Note: the PDK is modified. The flow below ran on IHP SG13G2 with a modified .lib file, in which the cells' delays, pin capacitances and power were randomly rescaled. The results are therefore not those of the original IHP SG13G2. The other PDK files (.lef, .gds, wire RC) are unchanged.

<file path="src/rtl/data_mem_pipe.sv">
// -----------------------------------------------------------------------------
// data_mem_pipe
//   Byte-addressable RV32I-style data memory with a fixed-latency response
//   pipeline. After reset the array is cleared one word per cycle (INIT), then
//   loads and stores are accepted one per cycle (RUN). Each accepted request
//   yields exactly one response LAT cycles later, in request order.
//
// Parameters
//   XLEN   data / address width in bits
//   DEPTH  memory depth in XLEN-bit words (power of two, 4..4096)
//   LAT    request-acceptance to rsp_valid latency in cycles (1..4)
//
// Ports
//   clk         clock, all state changes on its rising edge
//   rst         asynchronous active-low reset
//   req_valid   request present
//   req_ready   block accepts a request this cycle (high only in RUN)
//   req_we      1 = store, 0 = load
//   req_funct3  size code: 000 B, 001 H, 010 W, 100 BU, 101 HU
//   req_addr    byte address
//   req_wdata   store data, low bytes used per size
//   rsp_valid   one-cycle response strobe per accepted request
//   rsp_data    extended load result (0 for stores, errors and idle cycles)
//   rsp_err     accepted request was illegal and had no effect
// -----------------------------------------------------------------------------
module data_mem_pipe #(
   parameter int XLEN  = 32,
   parameter int DEPTH = 64,
   parameter int LAT   = 1
) (
   input  logic            clk,
   input  logic            rst,
   input  logic            req_valid,
   output logic            req_ready,
   input  logic            req_we,
   input  logic [2:0]      req_funct3,
   input  logic [XLEN-1:0] req_addr,
   input  logic [XLEN-1:0] req_wdata,
   output logic            rsp_valid,
   output logic [XLEN-1:0] rsp_data,
   output logic            rsp_err
);

   localparam int AW = $clog2(DEPTH);

   localparam logic [2:0] F3_B  = 3'b000;
   localparam logic [2:0] F3_H  = 3'b001;
   localparam logic [2:0] F3_W  = 3'b010;
   localparam logic [2:0] F3_BU = 3'b100;
   localparam logic [2:0] F3_HU = 3'b101;

   typedef enum logic {ST_INIT, ST_RUN} state_t;

   state_t          state_q, state_d;
   logic [AW-1:0]   clr_cnt_q, clr_cnt_d;

   logic            pipe_valid_q [LAT];
   logic            pipe_valid_d [LAT];
   logic [XLEN-1:0] pipe_data_q  [LAT];
   logic [XLEN-1:0] pipe_data_d  [LAT];
   logic            pipe_err_q   [LAT];
   logic            pipe_err_d   [LAT];

   logic [XLEN-1:0] mem_q [DEPTH];

   // Request decode
   logic            accept;
   logic [AW-1:0]   word_idx;
   logic [1:0]      lane;
   logic            addr_oob;
   logic            size_bad;
   logic            illegal;

   // Memory write/read paths
   logic            clr_en;
   logic            st_en;
   logic [3:0]      st_be;
   logic [XLEN-1:0] st_word;
   logic [XLEN-1:0] rd_word;
   logic [7:0]      rd_byte;
   logic [15:0]     rd_half;
   logic [XLEN-1:0] ld_val;

   // --------------------------------------------------------------------------
   // FSM next state: clear counter walks 0..DEPTH-1, then RUN.
   // --------------------------------------------------------------------------
   always_comb begin
      // NOTE: every signal gets a default first so no path leaves it unassigned,
      // which would otherwise infer a latch.
      state_d   = state_q;
      clr_cnt_d = clr_cnt_q;
      req_ready = 1'b0;
      clr_en    = 1'b0;
      case (state_q)
         ST_INIT: begin
            clr_en    = 1'b1;
            clr_cnt_d = clr_cnt_q + 1'b1;
            if (clr_cnt_q == AW'(DEPTH - 1)) begin
               state_d   = ST_RUN;
               clr_cnt_d = '0;
            end
         end
         ST_RUN: req_ready = 1'b1;
         default: state_d = ST_INIT;
      endcase
   end

   // --------------------------------------------------------------------------
   // Request decode, store lane enables and load extension.
   // --------------------------------------------------------------------------
   always_comb begin
      accept   = req_valid && req_ready;
      word_idx = req_addr[AW+1:2];
      lane     = req_addr[1:0];
      // Any address bit above the word index means the byte address is past
      // the end of the array (DEPTH is a power of two).
      addr_oob = (req_addr >> (AW + 2)) != '0;

      size_bad = 1'b1;
      st_be    = 4'b0000;
      st_word  = req_wdata;
      case (req_funct3)
         F3_B: begin
            size_bad = 1'b0;
            st_be    = 4'b0001 << lane;
            st_word  = {(XLEN/8){req_wdata[7:0]}};
         end
         F3_H: begin
            size_bad = lane[0];
            st_be    = 4'b0011 << lane;
            st_word  = {(XLEN/16){req_wdata[15:0]}};
         end
         F3_W: begin
            size_bad = lane != 2'b00;
            st_be    = 4'b1111;
         end
         // Unsigned sizes exist only for loads.
         F3_BU:   size_bad = req_we;
         F3_HU:   size_bad = req_we | lane[0];
         default: size_bad = 1'b1;
      endcase
      illegal = size_bad | addr_oob;
      st_en   = accept && req_we && !illegal;

      // Combinational read so a load right after a store to the same word
      // sees the data written at the previous edge.
      rd_word = mem_q[word_idx];
      rd_byte = rd_word[{lane, 3'b000} +: 8];
      rd_half = rd_word[{lane[1], 4'b0000} +: 16];
      case (req_funct3)
         F3_B:    ld_val = {{(XLEN-8){rd_byte[7]}}, rd_byte};
         F3_H:    ld_val = {{(XLEN-16){rd_half[15]}}, rd_half};
         F3_BU:   ld_val = {{(XLEN-8){1'b0}}, rd_byte};
         F3_HU:   ld_val = {{(XLEN-16){1'b0}}, rd_half};
         default: ld_val = rd_word;
      endcase
   end

   // --------------------------------------------------------------------------
   // Response pipeline: stage 0 captures at the acceptance edge, the last stage
   // drives the outputs. Data and error are zero whenever the stage is empty.
   // --------------------------------------------------------------------------
   always_comb begin
      for (int i = 0; i < LAT; i++) begin
         if (i == 0) begin
            pipe_valid_d[i] = accept;
            pipe_err_d[i]   = accept && illegal;
            pipe_data_d[i]  = (accept && !illegal && !req_we) ? ld_val : '0;
         end else begin
            pipe_valid_d[i] = pipe_valid_q[i-1];
            pipe_err_d[i]   = pipe_err_q[i-1];
            pipe_data_d[i]  = pipe_data_q[i-1];
         end
      end
   end

   assign rsp_valid = pipe_valid_q[LAT-1];
   assign rsp_data  = pipe_data_q[LAT-1];
   assign rsp_err   = pipe_err_q[LAT-1];

   // --------------------------------------------------------------------------
   // Control and pipeline registers.
   // --------------------------------------------------------------------------
   always_ff @(posedge clk or negedge rst) begin
      if (!rst) begin
         state_q   <= ST_INIT;
         clr_cnt_q <= '0;
         for (int i = 0; i < LAT; i++) begin
            pipe_valid_q[i] <= 1'b0;
            pipe_err_q[i]   <= 1'b0;
            pipe_data_q[i]  <= '0;
         end
      end else begin
         // NOTE: non-blocking assignments so every register samples the values
         // from before this edge, independent of statement order.
         state_q   <= state_d;
         clr_cnt_q <= clr_cnt_d;
         for (int i = 0; i < LAT; i++) begin
            pipe_valid_q[i] <= pipe_valid_d[i];
            pipe_err_q[i]   <= pipe_err_d[i];
            pipe_data_q[i]  <= pipe_data_d[i];
         end
      end
   end

   // --------------------------------------------------------------------------
   // Memory array.
   // NOTE: no reset term; contents are defined by the INIT sweep, which keeps
   // the array mappable onto RAM macros.
   // --------------------------------------------------------------------------
   always_ff @(posedge clk) begin
      if (clr_en) begin
         mem_q[clr_cnt_q] <= '0;
      end else if (st_en) begin
         for (int b = 0; b < 4; b++) begin
            if (st_be[b]) mem_q[word_idx][8*b +: 8] <= st_word[8*b +: 8];
         end
      end
   end

endmodule

</file>
<file path="config.mk">
export PLATFORM = ihp-sg13g2
export DESIGN_NAME = data_mem_pipe
export DESIGN_NICKNAME = d
export VERILOG_FILES = /design/src/rtl/data_mem_pipe.sv
export SDC_FILE = /design/constraint.sdc
export NUM_CORES = 2
export LEC_CHECK = 0
export ABC_CLOCK_PERIOD_IN_PS = 3570
export CELL_PAD_IN_SITES_DETAIL_PLACEMENT = 2
export CELL_PAD_IN_SITES_GLOBAL_PLACEMENT = 2
export CORE_MARGIN = 20
export CORE_UTILIZATION = 30
export DETAILED_ROUTE_END_ITERATION = 16
export DONT_BUFFER_PORTS = 1
export LIB_FILES = /design/modified/sg13g2_stdcell_typ_1p20V_25C.lib
export PLACE_DENSITY_LB_ADDON = 0.1
export SYNTH_ARGS = -nofsm -noshare
export SYNTH_HDL_FRONTEND = slang
export SYNTH_SLANG_ARGS = --single-unit
export TNS_END_PERCENT = 30
</file>
<file path="constraint.sdc">
create_clock -name clk -period 3.57 [get_ports clk]
set_clock_uncertainty 0.1 [all_clocks]
set_input_delay 0.714 -clock clk [delete_from_list [all_inputs] [get_ports clk]]
set_output_delay 0.714 -clock clk [all_outputs]
set_load 0.005 [all_outputs]
</file>
<file path="ihp-sg13g2_excerpts/config.mk">
# From ihp-sg13g2/config.mk (excerpt)
# A value set with ?= is a default, which the design's own settings replace.
export DONT_USE_CELLS += \
sg13g2_lgcp_1 \
sg13g2_sighold \
sg13g2_slgcp_1 \
sg13g2_dfrbp_2
export IO_PLACER_V ?= Metal2
export IO_PLACER_H ?= Metal3
export MIN_ROUTING_LAYER    ?= Metal2
export MAX_ROUTING_LAYER    ?= Metal5
</file>
<file path="ihp-sg13g2_excerpts/tech.lef">
# From ihp-sg13g2/lef/sg13g2_tech.lef (excerpt)
LAYER Metal1
  TYPE ROUTING ;
  DIRECTION HORIZONTAL ;
  PITCH 0.42 ;
  WIDTH 0.16 ;
END Metal1
LAYER Metal2
  TYPE ROUTING ;
  DIRECTION VERTICAL ;
  PITCH 0.48 ;
  WIDTH 0.20 ;
END Metal2
LAYER Metal3
  TYPE ROUTING ;
  DIRECTION HORIZONTAL ;
  PITCH 0.42 ;
  WIDTH 0.20 ;
END Metal3
LAYER Metal4
  TYPE ROUTING ;
  DIRECTION VERTICAL ;
  PITCH 0.48 ;
  WIDTH 0.20 ;
END Metal4
LAYER Metal5
  TYPE ROUTING ;
  DIRECTION HORIZONTAL ;
  PITCH 0.42 ;
  WIDTH 0.20 ;
END Metal5
# From ihp-sg13g2/lef/sg13g2_stdcell.lef (excerpt)
SITE CoreSite
  CLASS CORE ;
  SIZE 0.48 BY 3.78 ;
END CoreSite
</file>
<file path="ihp-sg13g2_excerpts/setRC.tcl">
# From ihp-sg13g2/setRC.tcl (excerpt)
# Resistance in kohm and capacitance in pF, per um of wire. Final timing uses extracted values instead.
set_layer_rc -layer Metal2 -resistance 2.53519E-03 -capacitance 1.69121E-04
set_layer_rc -layer Metal3 -resistance 1.54329E-03 -capacitance 1.82832E-04
set_layer_rc -layer Metal4 -resistance 6.31424E-04 -capacitance 1.66454E-04
set_layer_rc -layer Metal5 -resistance 6.84051E-04 -capacitance 8.57431E-05
set_wire_rc -signal -resistance 2.07259E-03 -capacitance 1.73072E-04
set_wire_rc -clock -resistance 2.48603E-03 -capacitance 1.44812E-04
</file>
<file path="ihp-sg13g2_excerpts/modified/cells.lib">
/* modified .lib: these are not the original PDK's values */
/* An excerpt, not the whole library; the values are the modified ones that the flow read. Cells:
   for some kinds of gate, the type with the most total area after synthesis. It also covers part of
   the worst setup path after synthesis. Some of that path's arcs have their delay table, with only
   the index points near the path's slews and loads. Where several tables fit an arc's edges, the
   slowest sets its delay; tables that set no delay on this path are left out. The other tables are
   samples, cut to their first index points. Other cells, attributes and tables are omitted. */
/* /design/modified/sg13g2_stdcell_typ_1p20V_25C.lib (modified) */
library (sg13g2_stdcell_typ_1p20V_25C) {
  delay_model : table_lookup;
  capacitive_load_unit (1,pf);
  leakage_power_unit : "1pW";
  time_unit : "1ns";
  voltage_unit : "1V";
  nom_voltage : 1.2;
  power_lut_template (POWER_7x7ds1) {
    variable_1 : input_transition_time;
    variable_2 : total_output_net_capacitance;
  }
  lu_table_template (TIMING_DELAY_7x7ds1) {
    variable_1 : input_net_transition;
    variable_2 : total_output_net_capacitance;
  }
  power_lut_template (passive_POWER_7x1ds1) {
    variable_1 : input_transition_time;
  }
  cell (sg13g2_a22oi_1) {
    area : 10.8486;
    cell_leakage_power : 151.363;
    pin (Y) {
      direction : "output";
      function : "!((A1*A2)+(B1*B2))";
      timing () {
        related_pin : "A1";
        timing_sense : negative_unate;
        timing_type : combinational;
        cell_rise (TIMING_DELAY_7x7ds1) {
          index_1 ("0.0186, 0.0966, 0.174");
          index_2 ("0.001, 0.0234");
          values ( \
            "0.0719201, 0.246782", \
            "0.109097, 0.291078", \
            "0.131205, 0.32795" \
          );
        }
      }
    }
    pin (A1) {
      direction : "input";
      capacitance : 0.00338293;
      rise_capacitance : 0.00335782;
      fall_capacitance : 0.00340805;
    }
    pin (A2) {
      direction : "input";
      capacitance : 0.0033743;
      rise_capacitance : 0.0034303;
      fall_capacitance : 0.00331832;
    }
    pin (B1) {
      direction : "input";
      capacitance : 0.00331128;
      rise_capacitance : 0.0034608;
      fall_capacitance : 0.00316176;
    }
    pin (B2) {
      direction : "input";
      capacitance : 0.00328678;
      rise_capacitance : 0.00335588;
      fall_capacitance : 0.00321768;
    }
  }
  cell (sg13g2_and2_1) {
    area : 9.072;
    cell_leakage_power : 147.243;
    pin (X) {
      direction : "output";
      function : "(A*B)";
      timing () {
        related_pin : "A";
        timing_sense : positive_unate;
        timing_type : combinational;
        cell_rise (TIMING_DELAY_7x7ds1) {
          index_1 ("0.0186, 0.0966");
          index_2 ("0.001, 0.0234, 0.039");
          values ( \
            "0.0769051, 0.156695, 0.207391", \
            "0.114245, 0.195164, 0.245772" \
          );
        }
      }
    }
    pin (A) {
      direction : "input";
      capacitance : 0.0022883;
      rise_capacitance : 0.00228993;
      fall_capacitance : 0.00228667;
    }
    pin (B) {
      direction : "input";
      capacitance : 0.00228251;
      rise_capacitance : 0.00233055;
      fall_capacitance : 0.00223447;
    }
  }
  cell (sg13g2_buf_8) {
    area : 23.5872;
    cell_leakage_power : 879.716;
    pin (X) {
      direction : "output";
      function : "A";
      timing () {
        related_pin : "A";
        timing_sense : positive_unate;
        timing_type : combinational;
        cell_rise (TIMING_DELAY_7x7ds1) {
          index_1 ("0.0186, 0.0966, 0.174, 0.3294");
          index_2 ("0.001, 0.1872");
          values ( \
            "0.100567, 0.23168", \
            "0.168621, 0.301851", \
            "0.212897, 0.349661", \
            "0.276919, 0.421717" \
          );
        }
        cell_fall (TIMING_DELAY_7x7ds1) {
          index_1 ("0.0186, 0.0966, 0.174");
          index_2 ("0.001, 0.1872, 0.312");
          values ( \
            "0.113473, 0.231451, 0.295744", \
            "0.180356, 0.300512, 0.364912", \
            "0.224887, 0.348937, 0.413365" \
          );
        }
      }
      internal_power () {
        related_pin : "A";
        rise_power (POWER_7x7ds1) {
          index_1 ("0.0186, 0.0966, 0.174");
          index_2 ("0.001, 0.1872, 0.312");
          values ( \
            "0.024727, 0.027555, 0.0276981", \
            "0.0242399, 0.0261968, 0.0268734", \
            "0.0245443, 0.0257872, 0.0259417" \
          );
        }
      }
    }
    pin (A) {
      direction : "input";
      capacitance : 0.00856578;
      rise_capacitance : 0.00870885;
      fall_capacitance : 0.00842272;
    }
  }
  cell (sg13g2_dfrbpq_1) {
    area : 48.9888;
    cell_leakage_power : 377.782;
    pin (Q) {
      direction : "output";
      function : "IQ";
      timing () {
        related_pin : "CLK";
        timing_sense : non_unate;
        timing_type : rising_edge;
        cell_rise (TIMING_DELAY_7x7ds1) {
          index_1 ("0.0186, 0.0966");
          index_2 ("0.001, 0.0234, 0.039");
          values ( \
            "0.190701, 0.270298, 0.323144", \
            "0.236537, 0.316836, 0.369823" \
          );
        }
      }
    }
    pin (CLK) {
      direction : "input";
      capacitance : 0.0026312;
      rise_capacitance : 0.00282088;
      fall_capacitance : 0.00240989;
      internal_power () {
        rise_power (passive_POWER_7x1ds1) {
          index_1 ("0.0186, 0.0966");
          values ( \
            "0.00684902, 0.00660951" \
          );
        }
      }
    }
    pin (D) {
      direction : "input";
      capacitance : 0.00134864;
      rise_capacitance : 0.00133905;
      fall_capacitance : 0.00135823;
    }
    pin (RESET_B) {
      direction : "input";
      capacitance : 0.00483233;
      rise_capacitance : 0.00484176;
      fall_capacitance : 0.00482446;
    }
    ff (IQ,IQN) {
      clear : "RESET_B'";
      clocked_on : "CLK";
      next_state : "D";
    }
  }
  cell (sg13g2_inv_1) {
    area : 5.4432;
    cell_leakage_power : 54.1828;
    pin (Y) {
      direction : "output";
      function : "!(A)";
      timing () {
        related_pin : "A";
        timing_sense : negative_unate;
        timing_type : combinational;
        cell_rise (TIMING_DELAY_7x7ds1) {
          index_1 ("0.0186, 0.0966");
          index_2 ("0.001, 0.0234, 0.039");
          values ( \
            "0.0324922, 0.134137, 0.202456", \
            "0.0629368, 0.201259, 0.2723" \
          );
        }
      }
    }
    pin (A) {
      direction : "input";
      capacitance : 0.00220794;
      rise_capacitance : 0.00224778;
      fall_capacitance : 0.0021681;
    }
  }
  cell (sg13g2_mux2_1) {
    area : 18.144;
    cell_leakage_power : 167.511;
    pin (X) {
      direction : "output";
      function : "(!S*A0)+(S*A1)";
      timing () {
        related_pin : "S";
        timing_sense : negative_unate;
        timing_type : combinational;
        when : "(A0 * !A1)";
        cell_rise (TIMING_DELAY_7x7ds1) {
          index_1 ("0.0186, 0.0966");
          index_2 ("0.001, 0.0234, 0.039");
          values ( \
            "0.180277, 0.288294, 0.35644", \
            "0.232226, 0.340406, 0.408573" \
          );
        }
      }
      internal_power () {
        related_pin : "S";
        rise_power (POWER_7x7ds1) {
          index_1 ("0.0186, 0.0966");
          index_2 ("0.001, 0.0234");
          values ( \
            "0.00907677, 0.00945737", \
            "0.00898543, 0.00934673" \
          );
        }
      }
    }
    pin (A0) {
      direction : "input";
      capacitance : 0.00300299;
      rise_capacitance : 0.00304885;
      fall_capacitance : 0.00295713;
    }
    pin (A1) {
      direction : "input";
      capacitance : 0.00311538;
      rise_capacitance : 0.00316105;
      fall_capacitance : 0.00306971;
    }
    pin (S) {
      direction : "input";
      capacitance : 0.00545433;
      rise_capacitance : 0.00550432;
      fall_capacitance : 0.00540435;
    }
  }
  cell (sg13g2_nand2_2) {
    area : 10.8864;
    pin (Y) {
      direction : "output";
      function : "!(A*B)";
      timing () {
        related_pin : "B";
        timing_sense : negative_unate;
        timing_type : combinational;
        cell_fall (TIMING_DELAY_7x7ds1) {
          index_1 ("0.0186, 0.0966");
          index_2 ("0.001, 0.0468");
          values ( \
            "0.0506451, 0.201109", \
            "0.0866068, 0.256931" \
          );
        }
      }
    }
    pin (A) {
      direction : "input";
      capacitance : 0.00436146;
      rise_capacitance : 0.00443369;
      fall_capacitance : 0.00428924;
    }
    pin (B) {
      direction : "input";
      capacitance : 0.00445624;
      rise_capacitance : 0.0046428;
      fall_capacitance : 0.00426968;
    }
  }
  cell (sg13g2_nand2b_2) {
    area : 14.5152;
    cell_leakage_power : 135.155;
    pin (Y) {
      direction : "output";
      function : "!(!A_N*B)";
    }
    pin (A_N) {
      direction : "input";
      capacitance : 0.00171575;
      rise_capacitance : 0.00174103;
      fall_capacitance : 0.00169048;
    }
    pin (B) {
      direction : "input";
      capacitance : 0.00438021;
      rise_capacitance : 0.00445254;
      fall_capacitance : 0.00430789;
    }
  }
  cell (sg13g2_nor2_1) {
    area : 7.2576;
    cell_leakage_power : 50.5833;
    pin (Y) {
      direction : "output";
      function : "!(A+B)";
    }
    pin (A) {
      direction : "input";
      capacitance : 0.00325353;
      rise_capacitance : 0.00322303;
      fall_capacitance : 0.00328402;
    }
    pin (B) {
      direction : "input";
      capacitance : 0.00312339;
      rise_capacitance : 0.00320226;
      fall_capacitance : 0.00304451;
    }
  }
  cell (sg13g2_nor4_2) {
    area : 21.7728;
    pin (Y) {
      direction : "output";
      function : "!(A+B+C+D)";
      timing () {
        related_pin : "C";
        timing_sense : negative_unate;
        timing_type : combinational;
        cell_rise (TIMING_DELAY_7x7ds1) {
          index_1 ("0.174, 0.3294");
          index_2 ("0.001, 0.0468");
          values ( \
            "0.144188, 0.458609", \
            "0.169298, 0.512744" \
          );
        }
      }
    }
    pin (A) {
      direction : "input";
      capacitance : 0.006162;
      rise_capacitance : 0.00609081;
      fall_capacitance : 0.00623318;
    }
    pin (B) {
      direction : "input";
      capacitance : 0.00611736;
      rise_capacitance : 0.0060988;
      fall_capacitance : 0.00613592;
    }
    pin (C) {
      direction : "input";
      capacitance : 0.0060691;
      rise_capacitance : 0.00609916;
      fall_capacitance : 0.00603905;
    }
    pin (D) {
      direction : "input";
      capacitance : 0.00592135;
      rise_capacitance : 0.00611899;
      fall_capacitance : 0.00572371;
    }
  }
  cell (sg13g2_o21ai_1) {
    area : 9.072;
    cell_leakage_power : 132.972;
    pin (Y) {
      direction : "output";
      function : "!((A1+A2)*B1)";
      timing () {
        related_pin : "A1";
        timing_sense : negative_unate;
        timing_type : combinational;
        cell_rise (TIMING_DELAY_7x7ds1) {
          index_1 ("0.0186, 0.0966, 0.174");
          index_2 ("0.001, 0.0234");
          values ( \
            "0.0695152, 0.232572", \
            "0.0991622, 0.266273", \
            "0.118439, 0.295116" \
          );
        }
      }
    }
    pin (A1) {
      direction : "input";
      capacitance : 0.00370871;
      rise_capacitance : 0.0038106;
      fall_capacitance : 0.00360681;
    }
    pin (A2) {
      direction : "input";
      capacitance : 0.00367466;
      rise_capacitance : 0.00388029;
      fall_capacitance : 0.00346903;
    }
    pin (B1) {
      direction : "input";
      capacitance : 0.00353059;
      rise_capacitance : 0.00362958;
      fall_capacitance : 0.0034316;
    }
  }
  cell (sg13g2_or2_1) {
    area : 9.072;
    cell_leakage_power : 117.193;
    pin (X) {
      direction : "output";
      function : "(A+B)";
    }
    pin (A) {
      direction : "input";
      capacitance : 0.00254281;
      rise_capacitance : 0.00253308;
      fall_capacitance : 0.00255254;
    }
    pin (B) {
      direction : "input";
      capacitance : 0.00236603;
      rise_capacitance : 0.00241943;
      fall_capacitance : 0.00231263;
    }
  }
  cell (sg13g2_or2_2) {
    area : 10.8864;
    pin (X) {
      direction : "output";
      function : "(A+B)";
      timing () {
        related_pin : "A";
        timing_sense : positive_unate;
        timing_type : combinational;
        cell_fall (TIMING_DELAY_7x7ds1) {
          index_1 ("0.0186, 0.0966");
          index_2 ("0.001, 0.0468, 0.078");
          values ( \
            "0.196527, 0.324399, 0.385671", \
            "0.246497, 0.375219, 0.437044" \
          );
        }
      }
    }
    pin (A) {
      direction : "input";
      capacitance : 0.00252977;
      rise_capacitance : 0.0025177;
      fall_capacitance : 0.00254185;
    }
    pin (B) {
      direction : "input";
      capacitance : 0.00235214;
      rise_capacitance : 0.00240611;
      fall_capacitance : 0.00229816;
    }
  }
  cell (sg13g2_tiehi) {
    area : 7.2576;
    cell_leakage_power : 62.7114;
    pin (L_HI) {
      direction : "output";
      function : "1";
    }
  }
  cell (sg13g2_xnor2_1) {
    area : 14.5152;
    cell_leakage_power : 144.128;
    pin (Y) {
      direction : "output";
      function : "!(A^B)";
      timing () {
        related_pin : "A";
        timing_sense : non_unate;
        timing_type : combinational;
        cell_rise (TIMING_DELAY_7x7ds1) {
          index_1 ("0.0186, 0.0966, 0.174");
          index_2 ("0.001, 0.0234, 0.039");
          values ( \
            "0.055484, 0.190143, 0.281874", \
            "0.0835766, 0.222955, 0.315057", \
            "0.101028, 0.251294, 0.344192" \
          );
        }
      }
    }
    pin (A) {
      direction : "input";
      capacitance : 0.00466609;
      rise_capacitance : 0.00469363;
      fall_capacitance : 0.00463854;
    }
    pin (B) {
      direction : "input";
      capacitance : 0.0042233;
      rise_capacitance : 0.00424098;
      fall_capacitance : 0.00420562;
    }
  }
}
</file>
(results with the modified .lib)
Yosys cells after proc, flatten, opt, wreduce, memory -nomap -nowiden:

Memory sizes are Yosys's and may differ from the RTL's.
Index checks and enable logic that the tools add are counted.

* bits in registers: 41
* bits of input ports: 71
* memories: 1
* output and inout port bits: 35
* RAM bits: 2048
* word-level logic and storage cells: 59

Memory list
* mem_q: words 64, width 32, rd ports 1, clocked after memory_dff 0, write ports 1, line 64 `logic [XLEN-1:0] mem_q [DEPTH];`

* reductions and logical operators: 12
* add/subtract/negate cells: 1
* eq/ne operators: 5
* bitwise gates (word level): 2
* shift operators: 4
* muxes and demuxes: 29

Operator list (number)
* 32-bit case mux with 4 select lines: 1
* 32-bit 2-to-1 mux: 2
* 32-bit case mux with 2 select lines: 1
* 32-bit nonzero test: 1
* 32-bit OR reduction: 1
* 32-bit by 6-bit variable part select with 16-bit output: 1
* 32-bit by 6-bit variable part select with 8-bit output: 1
* 1-bit 2-to-1 mux: 20
* 6-bit 2-to-1 mux: 2
* 4-bit case mux with 3 select lines: 1
* 6-bit by 1-bit adder with 6-bit output (second input constant): 1
* 3-bit == test (second input constant): 2
* 6-bit == test (second input constant): 1
* 1-bit logical AND: 6
* 1-bit case mux with 5 select lines: 1
* 4-bit 2-to-1 mux: 1
* 1-bit by 2-bit << shifter with 4-bit output (first input constant): 1
* 2-bit by 2-bit << shifter with 4-bit output (first input constant): 1
* 3-bit by 1-bit == test with 1-bit output (second input constant): 1
* 3-bit by 2-bit == test with 1-bit output (second input constant): 1
* 3-bit zero test: 1
* 1-bit zero test: 2
* 1-bit bitwise OR: 2
* 2-bit nonzero test: 1

Logic depth before layout (Yosys ltp):

* word-level depth: 10
* mapped depth: 16
* depth with buffers taken out: 8

Worst setup path before layout:

OpenSTA, ideal clock, no wires.

* path kind: input port to flip-flop
* from: input req_funct3[0]
* to: memory mem_q[59][7]
* library setup time: 0.151 ns
* arrival: 3.252 ns
* cell stages on the path: 15
* path buffers: 7
* slack: 0.067 ns
* data required time: 3.319 ns
* cells stage by stage: buf_16 -> o21ai_1 -> nand4_1 -> nor4_2 -> buf_8 -> nand2_2 -> buf_8 -> buf_16 -> o21ai_1 -> buf_8 -> nand2_2 -> buf_8 -> or2_2 -> buf_16 -> mux2_1

* cells in the longest elaborated chain, start to end: 10
* elaborated cells between the ends (all ways): 30
* classes of those cells: 4 x eq/ne; 21 x mux; 1 x bitwise; 4 x reduce/logical

Ends and longest elaborated chain
* start: declaration: line 36 `input logic [2:0] req_funct3,`
* 3-bit == test, or another cell as far along: line 122 `case (req_funct3)`
* 1-bit case mux with 5 select lines: line 122
* 1-bit bitwise OR: line 142 `illegal = size_bad | addr_oob;`
* 1-bit zero test: line 143 `st_en = accept && req_we && !illegal;`
* 1-bit logical AND: line 143
* 1-bit 2-to-1 mux: line 214 `end else if (st_en) begin`
* 1-bit 2-to-1 mux: line 212 `if (clr_en) begin`
* 1-bit 2-to-1 mux (not written as such): line 216 `if (st_be[b]) mem_q[word_idx][8*b +: 8] <= st_word[8*b +: 8];`
* 32-bit OR reduction (no source line)
* 32-bit 2-to-1 mux (no source line), or another cell as far along
* end: declaration: line 64

Parallel ways exist; a longest one is shown, timed or not.

Worst setup path after layout:

* from: input req_funct3[0]
* to: memory mem_q[4][4]

The elaborated chain is that of the path after synthesis.

The excerpt's cells in the synthesized netlist:

Cells by type
* dfrbpq_1: number 2089, area of all instances 102337.6 um2
* mux2_1: number 2094, area of all instances 37993.5 um2
* buf_8: number 330, area of all instances 7783.8 um2
* nand2b_2: number 120, area of all instances 1741.8 um2
* or2_1: number 115, area of all instances 1043.3 um2
* a22oi_1: number 48, area of all instances 520.7 um2
* o21ai_1: number 48, area of all instances 435.5 um2
* nor2_1: number 57, area of all instances 413.7 um2
* or2_2: number 32, area of all instances 348.4 um2
* and2_1: number 30, area of all instances 272.2 um2
* nand2_2: number 9, area of all instances 98.0 um2
* inv_1: number 17, area of all instances 92.5 um2
* xnor2_1: number 6, area of all instances 87.1 um2
* nor4_2: number 1, area of all instances 21.8 um2
* tiehi: number 1, area of all instances 7.3 um2
* other types (19): number 1404, area of all instances 33421.2 um2
* all cells: number 6401, area of all instances 186618.3 um2

Cell delays on the worst setup path before layout:

OpenSTA, ideal clock, no wires.

* path kind: input port to flip-flop
* input arrival: 0.7140 ns

Arcs
* buf_16: arc A -> X, transitions fall -> fall, input slew 0.0000 ns, output load 0.0264 pF, cell delay 0.1058 ns
* o21ai_1: arc A1 -> Y, transitions fall -> rise, input slew 0.0366 ns, output load 0.0024 pF, cell delay 0.0868 ns
* nand4_1: arc D -> Y, transitions rise -> fall, input slew 0.0668 ns, output load 0.0093 pF, cell delay 0.2499 ns
* nor4_2: arc C -> Y, transitions fall -> rise, input slew 0.2218 ns, output load 0.0087 pF, cell delay 0.2063 ns
* buf_8: arc A -> X, transitions rise -> rise, input slew 0.1724 ns, output load 0.0192 pF, cell delay 0.2253 ns
* nand2_2: arc B -> Y, transitions rise -> fall, input slew 0.0549 ns, output load 0.0084 pF, cell delay 0.0933 ns
* buf_8: arc A -> X, transitions fall -> fall, input slew 0.0628 ns, output load 0.0310 pF, cell delay 0.1706 ns
* buf_16: arc A -> X, transitions fall -> fall, input slew 0.0514 ns, output load 0.0419 pF, cell delay 0.1548 ns
* o21ai_1: arc A1 -> Y, transitions fall -> rise, input slew 0.0447 ns, output load 0.0087 pF, cell delay 0.1360 ns
* buf_8: arc A -> X, transitions rise -> rise, input slew 0.1282 ns, output load 0.0355 pF, cell delay 0.2116 ns
* nand2_2: arc A -> Y, transitions rise -> fall, input slew 0.0644 ns, output load 0.0084 pF, cell delay 0.0880 ns
* buf_8: arc A -> X, transitions fall -> fall, input slew 0.0684 ns, output load 0.0167 pF, cell delay 0.1662 ns
* or2_2: arc A -> X, transitions fall -> fall, input slew 0.0424 ns, output load 0.0168 pF, cell delay 0.2559 ns
* buf_16: arc A -> X, transitions fall -> fall, input slew 0.0875 ns, output load 0.0432 pF, cell delay 0.1863 ns
* mux2_1: arc S -> X, transitions fall -> rise, input slew 0.0473 ns, output load 0.0013 pF, cell delay 0.2010 ns

* arrival: 3.2520 ns
* data required time: 3.3193 ns
* slack: 0.0673 ns

(results with the modified .lib)
==> flow_summary_export.csv <==
group,metric,value,unit
timing,hold_viol,0,
setup_path,cp-startpoint,"req_funct3[0]",
setup_path,arrival,4.32,ns
setup_path,rrSetupSlack,0.23,ns
timing,fin_ws,-0.009342,ns
setup_path,timing.rr.end,"mem_q[4][4]",
global_route,grt-ovfl-total,0,
drt,wl_per_cell,52.02,um
timing,drv_fanout,6,
status,violations,"fanout limit, setup timing",
place,post-place-ws,-4.326,ns
power,p_switching,8589,uW
clocking,cts.path.max_buffers,4,
timing,finalHoldWorstSlack,0.08151,ns
timing,worst_pin_slew,0.8615,ns
clocking,ctsRootBufferMaster,"buf_16",
setup_path,crit_type,"in2reg",
drt,wl,481000,um
timing,report.final.setup_viol,2,
floorplan,fp-row-count,207,
final_layout,nNetsFinal,9251,
power,p_seq_frac,0.493,
final_layout,layout_common_cells,"dfrbpq_1 (2089), mux2_1 (2088), tiehi (2048)",
yosys,synth.distinct_cells,34,
power,combPwrFrac,0.040,
yosys,yosys_register_bits,2089,
hold_path,hp-class,"in2reg",
power,swShare,0.2171,
power,p_clk_frac,0.467,
global_route,top_usage_layer,"Metal2",
final_layout,nFillCells,37720,
global_route,use_metal3,0.1502,
floorplan,well_tap_count,0,
timing,max_freq,279.4,MHz
final_layout,synthToLayoutAreaGrowth,21.96,%
setup_path,rr_startpoint,"state_q",
floorplan,start_util,0.3026,
final_layout,final_common_cell,"dfrbpq_1",
floorplan,core,0.6167,mm2
power,power_density,173.8,mW/mm2
timing,rsz0062_at_grt,"true",
yosys,yosysSeqAreaShare,0.5484,
clocking,path_clk_slew,0.05,ns
floorplan,die_x,828.7,um
yosys,syn_area_per_cell,29.15,um2
global_route,grtUsagemetal4,0.0007221,
setup_path,r2r_cells,10,
power,peakVddDrop,8965,uV
global_route,grt_pass1_vias,65620,
floorplan,die-area,0.6868,mm2
power,p_int,30940,uW
final_layout,drive_gt1_frac,0.1572,
setup_path,critPathCapture,"mem_q[4][4]",
global_route,grt_use_metal2,0.2038,
global_route,grt_pass1_wl,657800,um
clocking,tritoncts,"done",
power,p_leak,27.70,uW
global_route,antenna_found_initial,17,
drt,drt-initial-drc-count,1952,
drt,num_vias,57030,
clocking,cts_inserted_buffers,331,
place,io_buffers,0,
setup_path,crit_path_end_kind,"register",
place,gp_congestion,0.4622,
setup_path,worst_setup_path_start_kind,"input pin",
drt,postRouteAntennaNets,0,
yosys,synth_area,0.1866,mm2
global_route,grt_usage,0.08757,
drt,vias_per_cell,6.168,
timing,slew_viol_final,0,
status,status,"finished, violations left",
timing,setup_tns,-0.009905,ns
setup_path,required,4.31,ns
floorplan,io_pins,106,
clocking,clkLatencyLatePin,1.02,ns
drt,first_pass_iters,4,
place,dp_hpwl,346600,um
timing,slew_headroom,0.6564,
floorplan,die_y,828.7,um
timing,fin_crit_sh,1.003,
yosys,synth_cells,6401,
clocking,cts_max_level,6,
flow_run,maxCapViolations,0,
setup_path,cp_max_fo,17,
clocking,clock_sinks,2089,
yosys,yosysWarningCount,1,
drt,drc,0,
global_route,grt_max_degree,136,
timing,final.min_clock_period,3.579,ns
power by group through the flow:
stage          Clock [uW]  Combinational [uW]  Sequential, uW
3_3_place_gp            0                1550           19800
6_report            18500                1570           19500
3_5_place_dp            0                1550           19800
4_1_cts             18700                1590           19500
2_1_floorplan           0                1260           19800
5_1_grt             19600                1740           19500
area by class of cell:
type / instances / area (um2) / share of cell area
Sequential cell: 2089 / 102300 / 0.4496
Multi-Input combinational cell: 3502 / 69570 / 0.3056
Timing Repair Buffer: 1191 / 22990 / 0.1010
Clock buffer: 391 / 17700 / 0.07776
Tie cell: 2048 / 14860 / 0.06530
Inverter: 17 / 94.35 / 0.0004145
Antenna cell: 9 / 48.99 / 0.0002152
synthesized netlist by cell type, drive strengths merged:
| cell type | n | area share |
|---|---|---|
| buf | 792 | 0.079 |
| nand2b | 149 | 0.011 |
| mux2 | 2099 | 0.20 |
| tiehi | 1 | 0.000039 |
| nor4 | 10 | 0.00064 |
| o21ai | 48 | 0.0023 |
| nor2b | 18 | 0.00088 |
| nor3 | 27 | 0.0013 |
| nand4 | 10 | 0.00058 |
| or4 | 2 | 0.00016 |
| a21o | 20 | 0.0014 |
| xnor2 | 6 | 0.00047 |
| a221oi | 15 | 0.0012 |
| or3 | 1 | 0.000068 |
| nand3 | 26 | 0.0013 |
| inv | 17 | 0.00050 |
| and2 | 30 | 0.0015 |
| or2 | 147 | 0.0075 |
| nor2 | 57 | 0.0022 |
| a21oi | 43 | 0.0023 |
| mux4 | 617 | 0.13 |
| dfrbpq | 2089 | 0.55 |
| nand2 | 129 | 0.0052 |
| a22oi | 48 | 0.0028 |
logic make-up after synthesis:
logic type	Yosys count	share of synthesized area
buffers and inverters	809	0.07913
and+or+nand+nor	606	0.03197
AOI/OAI and AO/OA	174	0.009917
DFF	2089	0.5484
muxes	2716	0.3301
other	1	0.00003889
xor gates and xnor gates	6	0.0004667
worst max-delay path, stage by stage:
cell	delay, ns
a22oi_1	0.18
buf_8	0.26
nand4_1	0.25
buf_8	0.30
nor4_2	0.17
nand2_2	0.22
buf_1	0.22
buf_2	0.18
mux2_2	0.37
nand2_2	0.20
buf_16	0.23
nand2b_2	0.60
mux2_1	0.39
stage by stage:
stage	area [um2]	util	total power, uW	cells
after global routing	227600	0.3690	40850	9244
after CTS	226400	0.3671	39820	9202
after floorplan	201500	-	21080	8448
final	227600	0.3691	39550	9247
after global placement	206700	0.3351	21360	8783
after detailed placement	206700	0.3352	21370	8788
routing by layer:
layer   share of wire  wire (um)  vias up
Metal1              -          -    29420
Metal2           0.53     254000    27320
Metal3           0.47     223900      260
Metal4         0.0059       2819       40
Metal5        0.00061        295        -
worst min-delay path by stage:
stage | startpoint | to | slack, ns | depth (start not counted)
2_1_floorplan | mem_q[17][31] | mem_q[17][31] | 0.30 | 1
3_3_place_gp | clr_cnt_q[4] | clr_cnt_q[4] | 0.28 | 1
3_5_place_dp | clr_cnt_q[4] | clr_cnt_q[4] | 0.29 | 1
4_1_cts | req_funct3[0] | rsp_data[3] | 0.007 | 5
5_1_grt | req_wdata[2] | mem_q[32][2] | 0.008 | 3
6_report | req_addr[7] | rsp_data[6] | 0.08 | 3
flip-flops by register name (all words and copies together), names as in the netlist:
name / flops
rsp_data: 32
rsp_err: 1
state_q: 1
rsp_valid: 1
clr_cnt_q: 6
mem_q: 2048
repair_timing:
item	CTS	global route
endpoints found under the setup margin	2080	824
pin swaps	9	14
hold buffers	15	0
resized for setup	307	48
setup buffers	12	28
endpoints found under the hold margin	64	0
(Power assumes the default switching activity.)
